### src/rtl/sbox_sw_conditioner_if.sv
`default_nettype none
// ---------------------------------------------------------------------------
// Module  : sbox_sw_conditioner_if
// Brief   : valid/ready handshake carrying a committed switch setting
// Revision: 1.0
// ---------------------------------------------------------------------------
interface sbox_sw_conditioner_if;
  logic [7:0] out_data;
  logic       out_mode;
  logic       out_valid;
  logic       out_ready;

  modport master (
    output out_data,
    output out_mode,
    output out_valid,
    input  out_ready
  );

  modport slave (
    input  out_data,
    input  out_mode,
    input  out_valid,
    output out_ready
  );
endinterface
`default_nettype wire

### src/rtl/sbox_sw_conditioner.sv
`default_nettype none
// ---------------------------------------------------------------------------
// Module  : sbox_sw_conditioner
// Brief   : synchronizes and debounces slide switches, presents each settled
//           setting once; optional accept counter via SBOX_COND_CNT_EN
// Revision: 1.0
// ---------------------------------------------------------------------------
module sbox_sw_conditioner #(
  parameter int DEBOUNCE_CYCLES = 1_000_000
) (
  input  logic                  CLOCK_50,
  input  logic                  RST,
  input  logic [9:0]            SW,
`ifdef SBOX_COND_CNT_EN
  output logic [7:0]            commit_cnt,
`endif
  sbox_sw_conditioner_if.master out_if
);

  localparam int                CNT_W    = $clog2(DEBOUNCE_CYCLES + 1);
  localparam logic [CNT_W-1:0]  CNT_LAST = CNT_W'(DEBOUNCE_CYCLES - 1);

  localparam logic [1:0] IDLE    = 2'd0;
  localparam logic [1:0] SETTLE  = 2'd1;
  localparam logic [1:0] PRESENT = 2'd2;

  logic [8:0]       sync_meta;
  logic [8:0]       sw_sync;
  logic [8:0]       sample;
  logic [8:0]       committed;
  logic [CNT_W-1:0] cnt;
  logic [1:0]       state;
  logic             unused_sw8;

  assign unused_sw8 = SW[8];

  always_ff @(posedge CLOCK_50) begin
    if (RST) begin
      sync_meta <= '0;
      sw_sync   <= '0;
    end else begin
      sync_meta <= {SW[9], SW[7:0]};
      sw_sync   <= sync_meta;
    end
  end

  always_ff @(posedge CLOCK_50) begin
    if (RST) begin
      state            <= IDLE;
      sample           <= '0;
      committed        <= '0;
      cnt              <= '0;
      out_if.out_valid <= 1'b0;
      out_if.out_data  <= 8'h00;
      out_if.out_mode  <= 1'b0;
    end else begin
      case (state)
        IDLE: begin
          if (sw_sync != committed) begin
            sample <= sw_sync;
            cnt    <= '0;
            state  <= SETTLE;
          end
        end
        SETTLE: begin
          // Any movement restarts the full stability window.
          if (sw_sync != sample) begin
            sample <= sw_sync;
            cnt    <= '0;
          end else if (cnt == CNT_LAST) begin
            {out_if.out_mode, out_if.out_data} <= sample;
            out_if.out_valid <= 1'b1;
            state            <= PRESENT;
          end else begin
            cnt <= cnt + 1'b1;
          end
        end
        PRESENT: begin
          if (out_if.out_ready) begin
            out_if.out_valid <= 1'b0;
            committed        <= sample;
            state            <= IDLE;
          end
        end
        default: state <= IDLE;
      endcase
    end
  end

`ifdef SBOX_COND_CNT_EN
  always_ff @(posedge CLOCK_50) begin
    if (RST) begin
      commit_cnt <= 8'h00;
    end else if (out_if.out_valid && out_if.out_ready && commit_cnt != 8'hFF) begin
      commit_cnt <= commit_cnt + 8'h01;
    end
  end
`endif

endmodule
`default_nettype wire
### src/flat_wrapper.sv
// flat-port wrapper written by rule: the top's interface ports become plain ports
module sbox_sw_conditioner_flat 
#(
  parameter int DEBOUNCE_CYCLES = 1_000_000
)
  (CLOCK_50, RST, SW, out_if_out_data, out_if_out_mode, out_if_out_valid, out_if_out_ready);
  sbox_sw_conditioner_if out_if_i ();
  input  logic CLOCK_50;
  input  logic RST;
  input  logic [9:0] SW;
  output wire logic [$bits(out_if_i.out_data)-1:0] out_if_out_data;
  output wire logic [$bits(out_if_i.out_mode)-1:0] out_if_out_mode;
  output wire logic [$bits(out_if_i.out_valid)-1:0] out_if_out_valid;
  input wire logic [$bits(out_if_i.out_ready)-1:0] out_if_out_ready;
  assign out_if_out_data = out_if_i.out_data;
  assign out_if_out_mode = out_if_i.out_mode;
  assign out_if_out_valid = out_if_i.out_valid;
  assign out_if_i.out_ready = out_if_out_ready;
  sbox_sw_conditioner #(.DEBOUNCE_CYCLES(DEBOUNCE_CYCLES)) u_core (.CLOCK_50(CLOCK_50), .RST(RST), .SW(SW), .out_if(out_if_i));
endmodule
### config.mk
export PLATFORM = asap7
export DESIGN_NAME = sbox_sw_conditioner_flat
export DESIGN_NICKNAME = d
export VERILOG_FILES = /design/src/rtl/sbox_sw_conditioner_if.sv /design/src/rtl/sbox_sw_conditioner.sv /design/src/flat_wrapper.sv
export SDC_FILE = /design/constraint.sdc
export NUM_CORES = 1
export LEC_CHECK = 0
export BUFFER_PORTS_ARGS = -buffer_cell BUFx3_ASAP7_75t_R
export CAP_MARGIN = 5
export CELL_PAD_IN_SITES_DETAIL_PLACEMENT = 2
export CELL_PAD_IN_SITES_GLOBAL_PLACEMENT = 2
export CORE_ASPECT_RATIO = 0.75
export CORE_UTILIZATION = 45
export CORNER = TC
export CTS_BUF_LIST = BUFx8_ASAP7_75t_R
export CTS_CLUSTER_DIAMETER = 8
export DETAILED_ROUTE_END_ITERATION = 8
export HOLD_SLACK_MARGIN = 12.0
export PLACE_DENSITY = 0.95
export SYNTH_ARGS = -nofsm -noshare
export SYNTH_HDL_FRONTEND = slang
export SYNTH_SLANG_ARGS = --single-unit
### constraint.sdc
# times in ps, capacitances in fF
create_clock -name CLOCK_50 -period 500 [get_ports CLOCK_50]
set_clock_uncertainty 10 [all_clocks]
set_input_delay 100 -clock CLOCK_50 [delete_from_list [all_inputs] [get_ports CLOCK_50]]
set_output_delay 100 -clock CLOCK_50 [all_outputs]
set_load 1 [all_outputs]
==> flow_metrics.env, run 1 <==
export IMPL_vias=3356
export IMPL_startpoint_type="flip-flop"
export IMPL_drtPass1Iterations=4
export IMPL_intPower_mw=0.2597
export IMPL_grt_ovfl_total=0
export IMPL_clock_path_buffers=2
export IMPL_cap_violations=0
export IMPL_ios=23
export IMPL_p_comb_frac=0.142
export IMPL_ys_warn_count=1
export IMPL_portBuffers=21
export IMPL_clk_pin_slew_ps=16
export IMPL_cts_hold_repair_buffers=0
export IMPL_row_count=33
export IMPL_synthFlopType="DFFHQNx1"
export IMPL_layout_nets=395
export IMPL_wire_per_inst_um=2.278
export IMPL_syn_area_um2=48.60
export IMPL_area_growth_pct=8.971
export IMPL_fin_tns_setup_ps=0
export IMPL_core_area_um2=106.3
export IMPL_grt_start_max_net_pins=32
export IMPL_drive_gt1_frac=0.3049
export IMPL_slew_headroom=0.6610
export IMPL_grt_usage=0.08479
export IMPL_worst_pin_slew_ps=108.5
export IMPL_fin_crit_sh=0.8215
export IMPL_hold_path_class="reg2reg"
export IMPL_ys_seq_area_frac=0.4080
export IMPL_p_sw_mw=0.1026
export IMPL_end_kind="flip-flop"
export IMPL_die_h_um=11.00
export IMPL_synth_nets=380
export IMPL_power_frac_clock=0.379
export IMPL_grt_pass1_wl_um=1649
export IMPL_cts_setup_buffers=0
export IMPL_criticalPathCategory="reg2reg"
export IMPL_syn_inst=367
export IMPL_drtIter0Drc=91
export IMPL_slew_viol_final=0
export IMPL_root_buffer="BUFx8"
export IMPL_power_frac_seq=0.480
export IMPL_cts_tree="done"
export IMPL_place_hpwl_um=682.1
export IMPL_ys_seq_elements=68
export IMPL_numCtsBuffers=9
export IMPL_drt_total_wl_um=1032
export IMPL_clk_latency_ps=54
export IMPL_htree_levels=3
export IMPL_hold_viol=0
export IMPL_start_util=0.4570
export IMPL_min_period_ps=410.7
export IMPL_status="completed"
export IMPL_setup_viol=0
export IMPL_yosysTopAreaCell="DFFHQNx1"
export IMPL_synth_common_cells="DFFHQNx1 (68), INVx1 (53), NAND2x1 (30), OR3x1 (28), OA211x2 (27)"
export IMPL_synth_top_area_share=0.4080
export IMPL_p_leak_nw=48.08
export IMPL_cts_resized=0
export IMPL_powerDensity_nw_per_um2=6844
export IMPL_ant_nets=0
export IMPL_yosys_top_cells_area="DFFHQNx1 (41%), OA211x2 (6.5%), NAND2x1 (5.4%)"
export IMPL_num_antenna_cells=0
export IMPL_fmax_mhz=2435
export IMPL_post_synth_top_count_cell="DFFHQNx1"
export IMPL_syn_area_per_cell_um2=0.1324
export IMPL_grt_setup_unrepaired="false"
export IMPL_die_x_um=14.00
export IMPL_drc_errors=0
export IMPL_p_sw_frac=0.2831
export IMPL_arrival_ps=438
export IMPL_worstPathRequired_ps=527
export IMPL_cts_sinks=68
export IMPL_cp_max_fo=19
export IMPL_hold_worst_slack_ps=37.97
export IMPL_synthArstFlopShare=0
export IMPL_vias_per_cell=7.408
export IMPL_grt_pass1_vias=3279
export IMPL_place_gp_congestion=0.5485
export IMPL_yosysUniqueCellTypes=35
export IMPL_die_area_um2=154.0
export IMPL_ir_drop_mv=1.801
critical path: stages, from the launching register on:
cell	delay (ps)
DFFHQNx1	74
XNOR2x2	39
OA21x2	22
AND4x2	65
AND3x1	78
BUFx6f	43
NOR2x1	29
AOI221x1	22
layout make-up:
class / instances / area (um^2)
fill: 670 / 53.38
sequential: 68 / 19.83
clock inverter: 7 / 0.6269
inverter: 53 / 2.318
clock buffer: 9 / 1.575
tap: 66 / 1.925
multi-input combinational: 224 / 24.35
timing repair buffer: 26 / 2.333
routing by layer:
metal  vias up  wire, um  GRT usage  part of all wire
M2        1893       453     0.2014              0.44
M4          18        66    0.02512             0.064
M6           0         0          0                 0
M1        1304         -          -                 -
M7           -         0          0                 0
M3         141       493     0.1666              0.48
M5           0        19    0.01923             0.018
state kept, by name (all words and copies together), names as in the netlist:
signal and flops:
u_core.out_if.out_data 8, u_core.out_if.out_mode 1, u_core.out_if.out_valid 1, u_core.sync_meta 9, u_core.sw_sync 9, u_core.cnt 20
u_core.committed 9, u_core.state 2, u_core.sample 9
per-stage QoR:
| stage | power, mW | util | cell area, um^2 | instances | worst slack [ps] |
|---|---|---|---|---|---|
| 2_1_floorplan | 0.2228 | - | 48.60 | 367 | 167.5 |
| 3_3_place_gp | 0.2286 | 0.4773 | 50.75 | 437 | 102.1 |
| 3_5_place_dp | 0.2296 | 0.4773 | 50.75 | 437 | 98.47 |
| 4_1_cts | 0.3634 | 0.4980 | 52.95 | 453 | 94.13 |
| 5_1_grt | 0.3701 | 0.4980 | 52.95 | 453 | 78.40 |
| 6_report | 0.3624 | 0.4980 | 52.95 | 453 | 89.27 |
worst paths after layout:
kind | to | from | depth (start not counted) | slack, ps
hold / removal | u_core.sw_sync[7]$_SDFF_PP0_ | u_core.sync_meta[7]$_SDFF_PP0_ | 1 | 38
hold reg to reg | u_core.sw_sync[7]$_SDFF_PP0_ | u_core.sync_meta[7]$_SDFF_PP0_ | 1 | 38
setup reg to reg | u_core.cnt[9]$_SDFFE_PP0P_ | u_core.sw_sync[4]$_SDFF_PP0_ | 7 | 89
setup / recovery | u_core.cnt[9]$_SDFFE_PP0P_ | u_core.sw_sync[4]$_SDFF_PP0_ | 7 | 89
layout by cell type (no fill, tap or decap), types with 10 or more instances in the layout:
cell type,n
OA211x2,27
NOR2x1,12
NAND2x1,30
XNOR2x2,10
INVx1,53
AND2x2,13
AND3x1,25
DFFHQNx1,68
OR3x1,28
BUFx3,25
AO32x1,11
power by group through the flow:
stage / registers (mW) / clock network [mW] / logic (mW)
6_report: 0.174 / 0.137 / 0.0514
5_1_grt: 0.174 / 0.143 / 0.0532
4_1_cts: 0.174 / 0.138 / 0.0512
3_5_place_dp: 0.179 / 0 / 0.0506
3_3_place_gp: 0.179 / 0 / 0.0497
2_1_floorplan: 0.178 / 0 / 0.0449
cell families (layout without fill, tap and decap cells):
| logic type | count (synthesis) | in the layout | synth area share |
|---|---|---|---|
| and+or+nand+nor | 141 | 141 | 0.2706 |
| buffers and inverters | 75 | 95 | 0.09091 |
| AOI/OAI and AO/OA | 68 | 68 | 0.1809 |
| DFF | 68 | 68 | 0.4080 |
| xor gates and xnor gates | 15 | 15 | 0.04950 |
(Power assumes the default switching activity.)
==> run 2: changes to the inputs <==
Settings changed: ABC_AREA set to 1, CORE_UTILIZATION 45 to 38, PLACE_DENSITY 0.95 to 0.87.
Clock period 500 ps to 370 ps, I/O delays scaled along.
==> flow_metrics.env, run 2 <==
export IMPL_root_buffer="BUFx8"
export IMPL_core_area_um2=150.7
export IMPL_place_hpwl_um=841.9
export IMPL_p_leak_nw=54.78
export IMPL_die_h_um=12.76
export IMPL_layout_nets=494
export IMPL_worst_pin_slew_ps=147.2
export IMPL_r2r_start="u_core.cnt[14]$_SDFFE_PP0P_"
export IMPL_startpoint_type="flip-flop"
export IMPL_end_kind="flip-flop"
export IMPL_wire_per_inst_um=1.980
export IMPL_final_common_cell="NAND2x1"
export IMPL_powerDensity_nw_per_um2=7637
export IMPL_ios=23
export IMPL_drtIter0Drc=61
export IMPL_hold_path_class="in2reg"
export IMPL_slew_headroom=0.5400
export IMPL_synth_top_area_share=0.3380
export IMPL_num_antenna_cells=0
export IMPL_synth_comb_area_leader="simple AND/OR/NAND/NOR gates"
export IMPL_yosysTopAreaCell="DFFHQNx1"
export IMPL_slew_viol_final=0
export IMPL_hold_depth=2
export IMPL_r2r_cells=10
export IMPL_min_from="SW[0]"
export IMPL_grt_pass1_wl_um=1834
export IMPL_htree_levels=3
export IMPL_synth_nets=468
export IMPL_fin_tns_setup_ps=0
export IMPL_synthArstFlopShare=0
export IMPL_status="completed"
export IMPL_grt_setup_unrepaired="false"
export IMPL_post_synth_top_count_cell="NAND2x1"
export IMPL_die_area_um2=208.6
export IMPL_drc_errors=0
export IMPL_criticalPathCategory="reg2reg"
export IMPL_cts_setup_buffers=0
export IMPL_ys_warn_count=1
export IMPL_ys_seq_area_frac=0.3380
export IMPL_grt_pass1_vias=3719
export IMPL_fmax_mhz=3168
export IMPL_ant_nets=0
export IMPL_timing_rr_end="u_core.cnt[1]$_SDFFE_PP0P_"
export IMPL_cp_max_fo=21
export IMPL_r2r_slack_ps=54
export IMPL_final_cells=564
export IMPL_ir_drop_mv=2.731
export IMPL_mostFrequentLayoutCells="NAND2x1 (69), DFFHQNx1 (68), INVx1 (62), AOI21x1 (53), NOR2x1 (51)"
export IMPL_portBuffers=21
export IMPL_row_count=39
export IMPL_synth_compound_area_frac=0.1620
export IMPL_hold_viol=0
export IMPL_grt_ovfl_total=0
export IMPL_synth_common_cells="NAND2x1 (69), DFFHQNx1 (68), INVx1 (62), AOI21x1 (53), NOR2x1 (51)"
export IMPL_clk_pin_slew_ps=16
export IMPL_numCtsBuffers=9
export IMPL_cts_resized=0
export IMPL_clock_path_buffers=2
export IMPL_cts_hold_repair_buffers=0
export IMPL_total_power_mw=0.4939
export IMPL_arrival_ps=350
export IMPL_yosys_area_share_simple=0.3375
export IMPL_syn_area_per_cell_um2=0.1289
export IMPL_cap_violations=0
export IMPL_n_fill_cell=909
export IMPL_area_growth_pct=10.24
export IMPL_worstPathRequired_ps=405
export IMPL_synth_fa_ha_area_frac=0
export IMPL_die_x_um=16.35
export IMPL_place_gp_congestion=0.5214
export IMPL_drtPass1Iterations=3
export IMPL_vias_per_cell=6.465
export IMPL_drt_total_wl_um=1117
export IMPL_min_period_ps=315.7
export IMPL_setup_viol=0
export IMPL_grt_usage=0.06901
export IMPL_ys_seq_elements=68
export IMPL_yosys_top_cells_area="DFFHQNx1 (34%), AOI21x1 (11%), NAND2x1 (10%)"
export IMPL_synthFlopType="DFFHQNx1"
export IMPL_syn_inst=455
export IMPL_grt_start_max_net_pins=25
export IMPL_drive_gt1_frac=0.2243
export IMPL_yosysUniqueCellTypes=25
export IMPL_top_register="u_core.cnt"
export IMPL_synthXorXnorAreaFrac=0.09717
export IMPL_cts_tree="done"
export IMPL_hold_end="u_core.sync_meta[0]$_SDFF_PP0_"
export IMPL_fin_crit_sh=0.8532
export IMPL_syn_area_um2=58.67
export IMPL_cts_sinks=68
export IMPL_clk_latency_ps=54
export IMPL_largest_register_ffs=20
export IMPL_start_util=0.3894
export IMPL_post_place_cells=548
export IMPL_vias=3646
run 2: cell count changes in the layout (fill, tap and decap cells not counted), sizes merged, moves of 19 or more:
cell	previous run	this run
OR3	29	4
NAND2	30	76
OA211	27	0
NOR2	12	58
AND3	25	6
AOI21	0	53
NAND3	0	21
run 2: how the worst max path moves through the flow:
stage                                 start                    endpoint  slack (ps)  cells after the start
2_1_floorplan  u_core.sw_sync[0]$_SDFF_PP0_  u_core.cnt[6]$_SDFFE_PP0P_          85                      8
3_3_place_gp   u_core.sw_sync[0]$_SDFF_PP0_  u_core.cnt[6]$_SDFFE_PP0P_          59                      8
3_5_place_dp   u_core.sw_sync[6]$_SDFF_PP0_  u_core.cnt[6]$_SDFFE_PP0P_          57                      8
4_1_cts         u_core.cnt[14]$_SDFFE_PP0P_  u_core.cnt[1]$_SDFFE_PP0P_          56                     10
5_1_grt         u_core.cnt[14]$_SDFFE_PP0P_  u_core.cnt[1]$_SDFFE_PP0P_          39                     10
6_report        u_core.cnt[14]$_SDFFE_PP0P_  u_core.cnt[1]$_SDFFE_PP0P_          54                     10
run 2: area by class of cell:
type | count | area [um^2] | area share
clock inverter | 5 | 0.4228 | 0.006537
tap | 78 | 2.274 | 0.03517
sequential | 68 | 19.83 | 0.3066
clock buffer | 11 | 1.925 | 0.02976
timing repair buffer | 27 | 2.362 | 0.03652
inverter | 64 | 2.858 | 0.04418
multi-input combinational | 311 | 35.01 | 0.5413
run 2: critical path, cell delays in order (launching register included):
cell      delay [ps]
DFFHQNx1          73
INVx1             34
NAND2x1           22
NOR2x1            14
NAND2x1           16
NOR2x1            16
NAND3x1           15
OAI21x1           13
BUFx3             48
NAND2x1           29
AOI21x1           12
run 2: stage by stage:
step / hold WS [ps] / utilization / instance area, um^2 / setup slack (ps)
detailed placement: 39.51 / 0.4136 / 62.33 / 56.92
floorplan: 38.86 / - / 58.67 / 84.79
finish: 28.52 / 0.4292 / 64.68 / 54.33
CTS: 27.88 / 0.4292 / 64.68 / 55.96
global placement: 39.02 / 0.4136 / 62.33 / 59.43
global route: 26.17 / 0.4292 / 64.68 / 39.07
run 2: logic make-up (layout without fill, tap and decap cells):
kind of cell / after synthesis / count (layout)
AOI/OAI and AO/OA: 85 / 85
and+or+nand+nor: 191 / 191
buffers and inverters: 76 / 107
DFF: 68 / 68
xor gates and xnor gates: 35 / 35
run 2: power breakdown:
group | leakage (nW) | switching, mW | internal, mW
logic | 36.6 | 0.0457 | 0.0228
registers | 15.0 | 0.00590 | 0.224
clock network | 3.11 | 0.0885 | 0.107
total | 54.8 | 0.140 | 0.354
run 2: per-layer routing:
layer	wire, um	share of wire	global-route usage	up-vias
M5	17	0.015	0.01337	0
M3	530	0.47	0.1355	90
M2	518	0.46	0.1703	2076
M7	0	0	0	-
M4	50	0.045	0.01664	21
M1	-	-	-	1459
M6	0	0	0	0
==> run 3: changes to the inputs <==
Settings changed: BUFFER_PORTS_ARGS -buffer_cell BUFx3_ASAP7_75t_R to unset, CORE_UTILIZATION 38 to 39, DONT_BUFFER_PORTS set to 1.
==> flow_metrics.env, run 3 (same netlist as run 2, synthesis figures left out) <==
export IMPL_row_count=39
export IMPL_ir_drop_mv=2.514
export IMPL_clk_pin_slew_ps=17
export IMPL_grt_ovfl_total=0
export IMPL_hold_worst_slack_ps=18.10
export IMPL_criticalPathCategory="reg2reg"
export IMPL_grt_usage=0.07246
export IMPL_cts_tree="done"
export IMPL_clock_path_buffers=2
export IMPL_hold_path_class="in2reg"
export IMPL_place_gp_congestion=0.5183
export IMPL_die_area_um2=204.0
export IMPL_slowest_stage="DFFHQNx1"
export IMPL_fin_tns_setup_ps=0
export IMPL_ios=23
export IMPL_drc_errors=0
export IMPL_status="completed"
export IMPL_start_util=0.3953
export IMPL_m2_length_um=516
export IMPL_route_m3_wl_um=550
export IMPL_drtPass1Iterations=2
export IMPL_ant_nets=0
export IMPL_top_register="u_core.cnt"
export IMPL_grt_setup_unrepaired="false"
export IMPL_slew_headroom=0.4946
export IMPL_die_h_um=12.62
export IMPL_vias_per_cell=6.501
export IMPL_area_growth_pct=8.598
export IMPL_p_leak_nw=52.22
export IMPL_worst_pin_slew_ps=161.7
export IMPL_htree_levels=3
export IMPL_end_kind="flip-flop"
export IMPL_drt_total_wl_um=1151
export IMPL_slew_viol_final=0
export IMPL_utilization=0.4293
export IMPL_cts_sinks=68
export IMPL_setup_viol=0
export IMPL_num_antenna_cells=0
export IMPL_core_area_um2=148.4
export IMPL_route_m4_wl_um=59
export IMPL_cts_setup_buffers=0
export IMPL_grt_start_max_net_pins=24
export IMPL_startpoint_type="flip-flop"
export IMPL_root_buffer="BUFx8"
export IMPL_min_period_ps=315.7
export IMPL_arrival_ps=353
export IMPL_grt_pass1_wl_um=1866
export IMPL_final_common_cell="NAND2x1"
export IMPL_clk_latency_ps=54
export IMPL_grt_pass1_vias=3736
export IMPL_drive_gt1_frac=0.2063
export IMPL_wire_per_inst_um=2.081
export IMPL_largest_register_ffs=20
export IMPL_slowest_delay_ps=72
export IMPL_numCtsBuffers=9
export IMPL_place_hpwl_um=791.2
export IMPL_powerDensity_nw_per_um2=7719
export IMPL_fmax_mhz=3167
export IMPL_cp_max_fo=21
export IMPL_vias=3595
export IMPL_portBuffers=0
export IMPL_drtIter0Drc=49
export IMPL_die_x_um=16.16
export IMPL_fin_crit_sh=0.8533
export IMPL_mostFrequentLayoutCells="NAND2x1 (69), DFFHQNx1 (68), INVx1 (62), AOI21x1 (53), NOR2x1 (51)"
export IMPL_crit_top_cell="NAND2x1"
export IMPL_hold_viol=0
export IMPL_cap_violations=0
export IMPL_worstPathRequired_ps=407
export IMPL_crit_chain="INVx1 > NAND2x1 > NOR2x1 > NAND2x1 > NOR2x1 > NAND3x1 > OAI21x1 > BUFx3 > NAND2x1 > AOI21x1"
export IMPL_layout_nets=483
==> run 3: per-layer routing <==
| metal | vias to the layer above | GRT usage | part of all wire |
|---|---|---|---|
| M1 | 1436 | - | - |
| M2 | 2042 | 0.1695 | 0.45 |
| M3 | 94 | 0.1462 | 0.48 |
| M4 | 23 | 0.02094 | 0.051 |
| M5 | 0 | 0.01632 | 0.021 |
| M6 | 0 | 0 | 0 |
| M7 | - | 0 | 0 |
==> run 3: repair_timing <==
item | CTS | global route
hold buffers | 11 | 1
hold endpoints to repair | 31 | 1
resized for setup | 0 | 0
==> run 3: cell type report <==
cell class	count	area (um^2)
fillers	898	84.70
multi-input cells	311	35.01
flip-flops and latches	68	19.83
inverters	64	2.858
well taps	78	2.274
clock buffers	10	1.750
repair buffers	16	1.225
clock inverters	6	0.7727
==> run 3: worst paths after layout <==
kind                                        from                          endpoint  slack [ps]  cells after the start
setup / recovery     u_core.cnt[14]$_SDFFE_PP0P_       u_core.cnt[11]$_SDFFE_PP0P_          54                     10
setup reg to reg     u_core.cnt[14]$_SDFFE_PP0P_       u_core.cnt[11]$_SDFFE_PP0P_          54                     10
hold / removal                               RST  u_core.committed[2]$_SDFFE_PP0P_          18                      2
hold reg to reg   u_core.sync_meta[1]$_SDFF_PP0_      u_core.sw_sync[1]$_SDFF_PP0_          37                      1
==> run 3: power by group <==
group	internal (mW)	total, mW	switching [mW]
logic	0.0219	0.0670	0.0451
clock network	0.101	0.195	0.0945
registers	0.224	0.230	0.00584
==> run 3: worst max-delay path, delay by kind of cell (launching register included) <==
kind	cells	cell delay [ps]
flops	1	72
buf+inv	2	81
simple gates	6	113
compound gates	2	26
==> run 3: per-stage QoR <==
stage	worst slack [ps]	std cells	total power, mW	instance area, um^2
6_report	54.29	553	0.4918	63.71
5_1_grt	41.80	553	0.5067	63.71
4_1_cts	54.69	552	0.4958	63.64
3_5_place_dp	54.86	525	0.2982	60.32
3_3_place_gp	61.15	525	0.2970	60.32
2_1_floorplan	84.79	455	0.2961	58.67
